`config.mk`:
```
export PLATFORM = ihp-sg13g2
export DESIGN_NAME = mem_arbiter
export DESIGN_NICKNAME = d
export VERILOG_FILES = /design/src/rtl/cpu_pkg.sv /design/src/rtl/sat_counter.sv /design/src/rtl/mem_arbiter.sv
export SDC_FILE = /design/constraint.sdc
export NUM_CORES = 1
export LEC_CHECK = 0
export BUFFER_PORTS_ARGS = -buffer_cell sg13g2_buf_2
export CORE_MARGIN = 20
export CORE_UTILIZATION = 35
export CTS_BUF_LIST = sg13g2_buf_16
export DETAILED_ROUTE_END_ITERATION = 10
export SYNTH_ARGS = -nofsm -noshare
export SYNTH_HDL_FRONTEND = slang
export SYNTH_SLANG_ARGS = --single-unit
export TNS_END_PERCENT = 10
```
`constraint.sdc`:
```
create_clock -name clk_i -period 1.55 [get_ports clk_i]
set_clock_uncertainty 0.05 [all_clocks]
set_input_delay 0.31 -clock clk_i [delete_from_list [all_inputs] [get_ports clk_i]]
set_output_delay 0.31 -clock clk_i [all_outputs]
set_load 0.05 [all_outputs]
```
`src/rtl/cpu_pkg.sv`:
```
// Shared CPU types and constants.
// Arbiter state encoding, bus width defaults, counter limit.
package cpu_pkg;

  localparam int ADDR_W_DEF = 32;
  localparam int DATA_W_DEF = 32;

  localparam logic [31:0] STALL_CNT_MAX = 32'hFFFF_FFFF;

  typedef enum logic [1:0] {
    IDLE,
    DATA,
    INST
  } arb_state_t;

endpackage

```
`src/rtl/sat_counter.sv`:
```
// Saturating up-counter with enable and sync reset.
// Ports: clk_i, rst_i, en_i in; cnt_o out (W bits).
module sat_counter #(
  parameter int          W   = 32,
  parameter logic [W-1:0] MAX = '1
) (
  input  logic         clk_i,
  input  logic         rst_i,
  input  logic         en_i,
  output logic [W-1:0] cnt_o
);

  logic [W-1:0] cnt_q;
  logic [W-1:0] cnt_d;

  always_comb begin
    cnt_d = cnt_q;
    if (en_i && (cnt_q != MAX)) begin
      cnt_d = cnt_q + {{(W-1){1'b0}}, 1'b1};
    end
  end

  always_ff @(posedge clk_i) begin
    if (rst_i) begin
      cnt_q <= '0;
    end else begin
      cnt_q <= cnt_d;
    end
  end

  assign cnt_o = cnt_q;

endmodule

```
`src/rtl/mem_arbiter.sv`:
```
// Shares one single-ported memory between IF and MEM,
// data first, freezing the pipeline via stall_o.
// Ports: if_* / dm_* from the pipeline, mem_* to the
// memory, if_inst_o / dm_rdata_o results, stall_o,
// stall_cnt_o (saturating count of stalled cycles).
module mem_arbiter
  import cpu_pkg::*;
#(
  parameter int ADDR_W = ADDR_W_DEF,
  parameter int DATA_W = DATA_W_DEF
) (
  input  logic              clk_i,
  input  logic              rst_i,
  input  logic              if_req_i,
  input  logic [ADDR_W-1:0] if_addr_i,
  input  logic              dm_read_i,
  input  logic              dm_write_i,
  input  logic [ADDR_W-1:0] dm_addr_i,
  input  logic [DATA_W-1:0] dm_wdata_i,
  output logic [DATA_W-1:0] if_inst_o,
  output logic [DATA_W-1:0] dm_rdata_o,
  output logic              stall_o,
  output logic              mem_req_o,
  output logic              mem_we_o,
  output logic [ADDR_W-1:0] mem_addr_o,
  output logic [DATA_W-1:0] mem_wdata_o,
  input  logic              mem_ack_i,
  input  logic [DATA_W-1:0] mem_rdata_i,
  output logic [31:0]       stall_cnt_o
);

  arb_state_t        state_q, state_d;
  logic              mem_req_q, mem_req_d;
  logic              mem_we_q, mem_we_d;
  logic [ADDR_W-1:0] mem_addr_q, mem_addr_d;
  logic [DATA_W-1:0] mem_wdata_q, mem_wdata_d;
  logic [DATA_W-1:0] if_inst_q, if_inst_d;
  logic [DATA_W-1:0] dm_rdata_q, dm_rdata_d;
  logic              if_done_q, if_done_d;
  logic              dm_done_q, dm_done_d;

  logic need_dm;
  logic need_if;
  logic stall;

  // Done flags remember which accesses already
  // finished during the current frozen cycle.
  assign need_dm = (dm_read_i | dm_write_i) & ~dm_done_q;
  assign need_if = if_req_i & ~if_done_q;
  assign stall   = need_dm | need_if | (state_q != IDLE);

  always_comb begin
    state_d     = state_q;
    mem_req_d   = mem_req_q;
    mem_we_d    = mem_we_q;
    mem_addr_d  = mem_addr_q;
    mem_wdata_d = mem_wdata_q;
    if_inst_d   = if_inst_q;
    dm_rdata_d  = dm_rdata_q;
    if_done_d   = if_done_q;
    dm_done_d   = dm_done_q;

    // Pipeline advances: next cycle has fresh needs.
    if (!stall) begin
      if_done_d = 1'b0;
      dm_done_d = 1'b0;
    end

    unique case (state_q)
      IDLE: begin
        // Data wins: the MEM-stage op is older.
        if (need_dm) begin
          state_d     = DATA;
          mem_req_d   = 1'b1;
          mem_we_d    = dm_write_i;
          mem_addr_d  = dm_addr_i;
          mem_wdata_d = dm_wdata_i;
        end else if (need_if) begin
          state_d    = INST;
          mem_req_d  = 1'b1;
          mem_we_d   = 1'b0;
          mem_addr_d = if_addr_i;
        end
      end
      DATA: begin
        if (mem_ack_i) begin
          state_d   = IDLE;
          mem_req_d = 1'b0;
          dm_done_d = 1'b1;
          // Read+write together is treated as a write,
          // so only a pure read captures data.
          if (!mem_we_q) begin
            dm_rdata_d = mem_rdata_i;
          end
        end
      end
      INST: begin
        if (mem_ack_i) begin
          state_d   = IDLE;
          mem_req_d = 1'b0;
          if_done_d = 1'b1;
          if_inst_d = mem_rdata_i;
        end
      end
      default: begin
        state_d   = IDLE;
        mem_req_d = 1'b0;
      end
    endcase
  end

  always_ff @(posedge clk_i) begin
    if (rst_i) begin
      state_q     <= IDLE;
      mem_req_q   <= 1'b0;
      mem_we_q    <= 1'b0;
      mem_addr_q  <= '0;
      mem_wdata_q <= '0;
      if_inst_q   <= '0;
      dm_rdata_q  <= '0;
      if_done_q   <= 1'b0;
      dm_done_q   <= 1'b0;
    end else begin
      state_q     <= state_d;
      mem_req_q   <= mem_req_d;
      mem_we_q    <= mem_we_d;
      mem_addr_q  <= mem_addr_d;
      mem_wdata_q <= mem_wdata_d;
      if_inst_q   <= if_inst_d;
      dm_rdata_q  <= dm_rdata_d;
      if_done_q   <= if_done_d;
      dm_done_q   <= dm_done_d;
    end
  end

  sat_counter #(
    .W   (32),
    .MAX (STALL_CNT_MAX)
  ) u_stall_cnt (
    .clk_i (clk_i),
    .rst_i (rst_i),
    .en_i  (stall),
    .cnt_o (stall_cnt_o)
  );

  assign stall_o     = stall;
  assign mem_req_o   = mem_req_q;
  assign mem_we_o    = mem_we_q;
  assign mem_addr_o  = mem_addr_q;
  assign mem_wdata_o = mem_wdata_q;
  assign if_inst_o   = if_inst_q;
  assign dm_rdata_o  = dm_rdata_q;

endmodule

```
==> summary.txt, run 1 <==
Timing
  • Final Max Slew Viols: 0
  • Setup-failing EPs final: 0
  • Peak Freq: ~670 MHz
  • PnR worst setup slack: 0.05770 ns
  • Post-Route Setup TNS: 0 ns
  • RSZ-0062 raised after global routing: yes
  • Normalized max-slew margin: 0.8619
  • Tcrit/Tclk final: 0.9628
  • Tightest Pin Transition: 0.3462 ns
  • Final hold violation count: 0
  • Max-fanout violation count: 1
  • Crit path time final: 1.492 ns

Global route
  • Metal3 GRT Util: 0.1359
  • GRT Total Usage: 0.08220
  • Initial antenna violation count: 0
  • Vias in the first global route: 7,885
  • Most Crowded Layer GR: Metal2
  • Largest net degree at the start of global routing: 17
  • First-pass GRT wire length: 55,370 um
  • Metal4 usage: 0.001783
  • GR Overflow Total: 0
  • Global routing usage on Metal2: 0.1975

Placement
  • GPL Wtd Cong: 0.5836
  • Pre-CTS WS: -0.01660 ns
  • Port Buf Inserts: 296
  • HPWL after DPL: ~30,000 um

Critical path
  • Reg2reg path depth: 7
  • CP arrival: about 1.6 ns
  • Setup CP Type: reg2reg
  • Max FO, Critical Path: 5
  • Crit. End Element: register
  • Worst Setup Start Kind: register
  • Worst endpoint required time: 1.65 ns

Pwr
  • Total Power: around 14 mW
  • PwrDens: 664.1 mW/mm^2
  • Pleak: 1355 nW
  • Peak VDD IR: 16.05 mV

Worst hold path
  • Hold Crit Class: in2reg
  • Hold Crit Depth: 3

Detailed routing
  • Vias per cell: 5.171
  • Drt pass-1 iters: 4
  • Final WL: 37,310 um
  • Routed wl Metal4: ~630 um
  • DRC Markers: 0
  • Post-route ant nets: 0
  • Routed wl Metal3: about 17,000 um
  • DR iter-0 viols: 316
  • Vias: 7,452
  • Wire per inst: about 26 um
  • Metal2 Routed Length: 19,270 um

Cells and area
  • Core Util, Final: 0.5194
  • Layout cell share with drive strength beyond 1: 0.2651
  • Fillers: 2,355
  • Fin nets: 1,571
  • Synth-to-Final Area Change: 45.74%
  • Antenna Cells: 0

Yosys
  • Sequential cell area fraction in the yosys report: 0.5610
  • Syn. warnings: 1
  • Mapped Area: 0.01450 mm^2
  • Largest cells by area after synthesis: dfrbpq_1, nand2_1, a21oi_1
  • Area leader, netlist: dfrbpq_1
  • Syn Area/Cell: 16.64 um^2
  • Synthesis-stage register bit count: around 170
  • Synth Instances: between 800 and 900
  • Top cell type's share of synthesized area: 0.5610
  • Synth cell types: 33

Clock tree
  • CTS H-tree lvls: 5
  • Maximum clock path buffer count: 3
  • Total CTS buffers: 49
  • Clock Tree Root: buf_16
  • CTS tree: built
  • Clock tree sinks: approximately 170
  • Clock Latency Late Sink: about 0.29 ns
  • Reg clk slew, reported paths: approximately 0.020 ns

Die
  • Die X: between 200 and 250 um
  • I/O pins: 297
  • TAP cells: 0
  • Die area: 0.05930 mm^2
  • Area of the core: between 0.04 and 0.05 mm^2
  • Initial Util: 0.3564
  • Row Count: 53
  • Vert. Die Dim: 243.5 um

Status
  • Violated checks: max-fanout violations
  • Status: finished, violations left

Run
  • Max-cap violation count: 0
==> metrics by stage <==
step	area, um^2	std cells	hold slack, ns
after floorplan	15690	1036	0.2424
after global placement	18830	1382	0.2351
after detailed placement	18830	1382	0.2385
after CTS	21110	1438	0.1031
after global routing	21130	1441	0.07806
final	21130	1441	0.1382
==> per-layer routing <==
layer | up-vias | part of all wire
Metal4 | 0 | 0.017
Metal2 | 3358 | 0.52
Metal1 | 4017 | -
Metal3 | 77 | 0.47
Metal5 | - | 0
==> area by class of cell <==
cell class              count  area (um^2)  share of cell area
tie cells                 166         1205             0.05702
multi-input cells         616         5645              0.2672
clock inverters             6        32.66            0.001546
inverters                  20        108.9            0.005152
flip-flops and latches    166         8132              0.3849
repair buffers            418         3783              0.1790
clock buffers              49         2223              0.1052
==> flip-flops by register name (all words and copies together), names as in the netlist <==
signal and flops:
dm_rdata_o 32, dm_done_q 1, mem_req_o 1, if_done_q 1, state_q 2, if_inst_o 32, mem_addr_o 32, mem_we_o 1
u_stall_cnt.cnt_o 32, mem_wdata_o 32
==> cell usage after synthesis, drive strengths merged <==
cell type	number
a21o	1
a21oi	123
a221oi	5
a22oi	1
and2	5
and3	7
and4	2
buf	68
dfrbpq	166
inv	20
mux2	41
nand2	205
nand2b	2
nand3	14
nand3b	2
nand4	7
nor2	89
nor2b	10
nor3	47
nor4	6
o21ai	25
or2	3
or3	15
or4	5
tiehi	1
xnor2	1
==> layout by cell type (no fill, tap or decap), types with 26 or more instances in the layout <==
master,count
mux2_1,41
buf_2,316
nand2_1,205
inv_1,26
buf_1,89
tiehi,166
buf_16,49
dfrbpq_1,166
a21oi_1,123
nor2_1,89
nor3_1,46
==> worst max-delay path, stage by stage, from the launching register on <==
cell and delay (ns):
dfrbpq_1 0.21, nand3_1 0.15, buf_1 0.11, or3_1 0.18
or4_1 0.23, buf_2 0.13, or4_1 0.20, a21oi_1 0.09
==> final timing paths <==
path | startpoint | endpoint | slack, ns
max | u_stall_cnt.cnt_o[2] | u_stall_cnt.cnt_o[26] | 0.06
min | dm_wdata_i[15] | mem_wdata_o[15] | 0.14
min reg2reg | dm_rdata_o[10] | dm_rdata_o[10] | 0.24
max reg2reg | u_stall_cnt.cnt_o[2] | u_stall_cnt.cnt_o[26] | 0.06
==> power by group <==
part / internal [mW] / total, mW / switching [mW]
logic: 0.519 / 1.50 / 0.980
registers: 6.15 / 6.23 / 0.0876
clock network: 4.59 / 6.30 / 1.71
==> cells by family (layout without fill, tap and decap cells) <==
group	count (synthesis)	count (layout)	share of synthesized area
xor+xnor	1	1	0.001001
compound gates	155	155	0.09925
flops	166	166	0.5610
mux	41	41	0.05131
simple gates	419	419	0.2378
buf+inv	88	493	0.04919
other cells	1	166	0.0005006
==> repair_timing <==
action                     4_1_cts  5_1_grt
hold buffers                     0        0
resized for setup                1        0
setup endpoints to repair        1        3
setup buffers                    1        3
cloned                           0        0
pin swaps                        0        2
(Power assumes the default switching activity.)
==> run 2: changes to the inputs <==
--- a/config.mk
+++ b/config.mk
@@ -10,6 +10,7 @@
 export CORE_UTILIZATION = 35
 export CTS_BUF_LIST = sg13g2_buf_16
 export DETAILED_ROUTE_END_ITERATION = 10
+export RECOVER_POWER = 50
 export SYNTH_ARGS = -nofsm -noshare
 export SYNTH_HDL_FRONTEND = slang
 export SYNTH_SLANG_ARGS = --single-unit
==> run 2 against run 1 <==
Compared with the run above:
- the flow still finishes with violations (max-fanout violations)
- flip-flop and latch count did not move
- global-route usage did not move
- worst setup slack got worse by 0.0013 ns
- fmax barely moved
- via count rose by 0.42%
- wire length fell by 0.26%
- critical path type unchanged
- critical endpoint unchanged
==> summary.txt, run 2 (synthesis results as in run 1) <==
Clock tree
  • Maximum clock path buffer count: 3 (unchanged)
  • Clock Latency Late Sink: 0.29 ns (about the same)
  • CTS H-tree lvls: 5 (unchanged)
  • Number of hold buffers added after cts: 0 (unchanged)
  • Clock tree sinks: 166 (unchanged)
  • Reg clk slew, reported paths: 0.02 ns (about the same)
  • Total CTS buffers: 49 (unchanged)
  • Clock Tree Root: buf_16
  • CTS tree: built

Timing
  • Tightest Pin Transition: 0.3506 ns (+0.004333 ns)
  • Normalized max-slew margin: 0.8602 (-0.001728)
  • RSZ-0062 raised after global routing: yes
  • Peak Freq: 669.5 MHz (about the same)
  • Tcrit/Tclk final: 0.9636 (about the same)
  • Post-Route Setup TNS: 0 ns (unchanged)
  • Final Max Slew Viols: 0 (unchanged)
  • Final hold slack: 0.1380 ns (-0.0001900 ns)
  • Crit path time final: 1.494 ns (+0.001285 ns)
  • Max-fanout violation count: 1 (unchanged)
  • Setup-failing EPs final: 0 (unchanged)
  • Final hold violation count: 0 (unchanged)

Global route
  • GR Overflow Total: 0 (unchanged)
  • Largest net degree at the start of global routing: 17 (unchanged)
  • GRT Total Usage: 0.08220 (unchanged)
  • Vias in the first global route: 7,885 (unchanged)
  • Initial antenna violation count: 0 (unchanged)
  • First-pass GRT wire length: 55,370 um (unchanged)

Detailed routing
  • Post-route ant nets: 0 (unchanged)
  • Wire per inst: 25.83 um (-0.26%)
  • Drt pass-1 iters: 4 (unchanged)
  • Vias: 7,483 (+0.42%)
  • Routed wl Metal4: 714 um (+14%)
  • Final WL: 37,210 um (-0.26%)
  • DR iter-0 viols: 321 (+1.6%)
  • Metal2 Routed Length: 19,120 um (-0.76%)
  • Routed wl Metal3: 17,350 um (-0.39%)
  • DRC Markers: 0 (unchanged)
  • Vias per cell: 5.193 (+0.42%)

Critical path
  • Crit. End Element: register
  • Setup CP Type: reg2reg
  • Max FO, Critical Path: 5 (unchanged)
  • Worst endpoint required time: 1.65 ns (about the same)
  • Worst Setup Start Kind: register
  • CP arrival: 1.59 ns (about the same)

Pwr
  • Peak VDD IR: 13.73 mV (-14%)
  • Total Power: 13.97 mW (-0.43%)
  • Clock group share of total power: 0.451 (+0.002)
  • Int Power: 11.20 mW (-0.48%)
  • Switching part of the total: 0.1984 (+0.0003681)
  • Reg power frac: 0.446 (+0.002)
  • Pleak: 1350 nW (-0.31%)
  • Sw power: 2.773 mW (-0.25%)
  • PwrDens: 668.8 mW/mm^2 (+0.69%)
  • Power share of the combinational group: 0.103 (-0.004)

Placement
  • Port Buf Inserts: 296 (unchanged)
  • HPWL after DPL: 29,970 um (unchanged)
  • GPL Wtd Cong: 0.5836 (unchanged)

Cells and area
  • Reg area: 0.008132 mm^2 (unchanged)
  • Core Util, Final: 0.5136 (-0.005798)
  • Layout cell share with drive strength beyond 1: 0.1749 (-0.09022)
  • Antenna Cells: 0 (unchanged)
  • Multi-input gate area: 0.005645 mm^2 (unchanged)
  • Synth-to-Final Area Change: 44.12%
  • Commonest non-fill, non-tap cell in the layout: buf_1
  • Fin nets: 1,571 (unchanged)
  • Most frequent cells in the layout: buf_1, nand2_1, buf_2, dfrbpq_1, tiehi
  • Fillers: 2,424 (+2.9%)

Die
  • Area of the core: 0.04068 mm^2 (unchanged)
  • Row Count: 53 (unchanged)
  • Die X: 243.5 um (unchanged)
  • Die area: 0.05930 mm^2 (unchanged)
  • TAP cells: 0 (unchanged)
  • Vert. Die Dim: 243.5 um (unchanged)
  • Initial Util: 0.3564 (unchanged)
  • I/O pins: 297 (unchanged)

Status
  • Status: finished, violations left
  • Violated checks: max-fanout violations

Run
  • Max-cap violation count: 0 (unchanged)

Worst hold path
  • Hold Crit Class: in2reg
==> run 2: final timing paths <==
kind	end	from	slack, ns	depth (start not counted)
worst max-delay path	u_stall_cnt.cnt_o[26]	u_stall_cnt.cnt_o[2]	0.06	7
worst min-delay path	mem_wdata_o[15]	dm_wdata_i[15]	0.14	3
worst max register to register	u_stall_cnt.cnt_o[26]	u_stall_cnt.cnt_o[2]	0.06	7
worst min register to register	dm_rdata_o[10]	dm_rdata_o[10]	0.24	2
==> run 2: area by class of cell <==
type | count | share of cell area
clock inverter | 6 | 0.001563
inverter | 20 | 0.005211
multi-input combinational | 616 | 0.2702
clock buffer | 49 | 0.1064
sequential | 166 | 0.3892
tie | 166 | 0.05766
timing repair buffer | 418 | 0.1698
==> run 2: power groups by stage <==
stage	Combinational, mW	Sequential (mW)	Clock, mW
finish	1.44	6.23	6.30
global route	1.57	6.25	6.57
CTS	1.51	6.24	6.37
detailed placement	1.50	6.27	0
global placement	1.49	6.26	0
floorplan	0.517	6.67	0
==> run 2: through the flow <==
stage | cells | area [um^2] | worst slack [ns]
5_1_grt | 1441 | 20890 | -0.02169
2_1_floorplan | 1036 | 15690 | 0.01308
6_report | 1441 | 20890 | 0.05642
3_5_place_dp | 1382 | 18830 | -0.01660
4_1_cts | 1438 | 21110 | 0.02357
3_3_place_gp | 1382 | 18830 | 0.006316
==> run 2: critical path, stage by stage, from the launching register on <==
cell and delay [ns]:
dfrbpq_1 0.21, nand3_1 0.15, buf_1 0.11, or3_1 0.18, or4_1 0.23, buf_2 0.13, or4_1 0.20, a21oi_1 0.09
==> run 2: timing repair <==
action / CTS / global route
setup buffers: 1 / 3
endpoints found under the hold margin: 0 / 0
endpoints found under the setup margin: 1 / 3
resized for setup: 1 / 0
pin swaps: 0 / 2
==> run 2: routing by layer <==
metal   GRT usage  share of wire  vias to the layer above
Metal1          -              -                     4017
Metal4   0.001783          0.019                        2
Metal3     0.1359           0.47                       79
Metal5          0        0.00081                        -
Metal2     0.1975           0.51                     3385
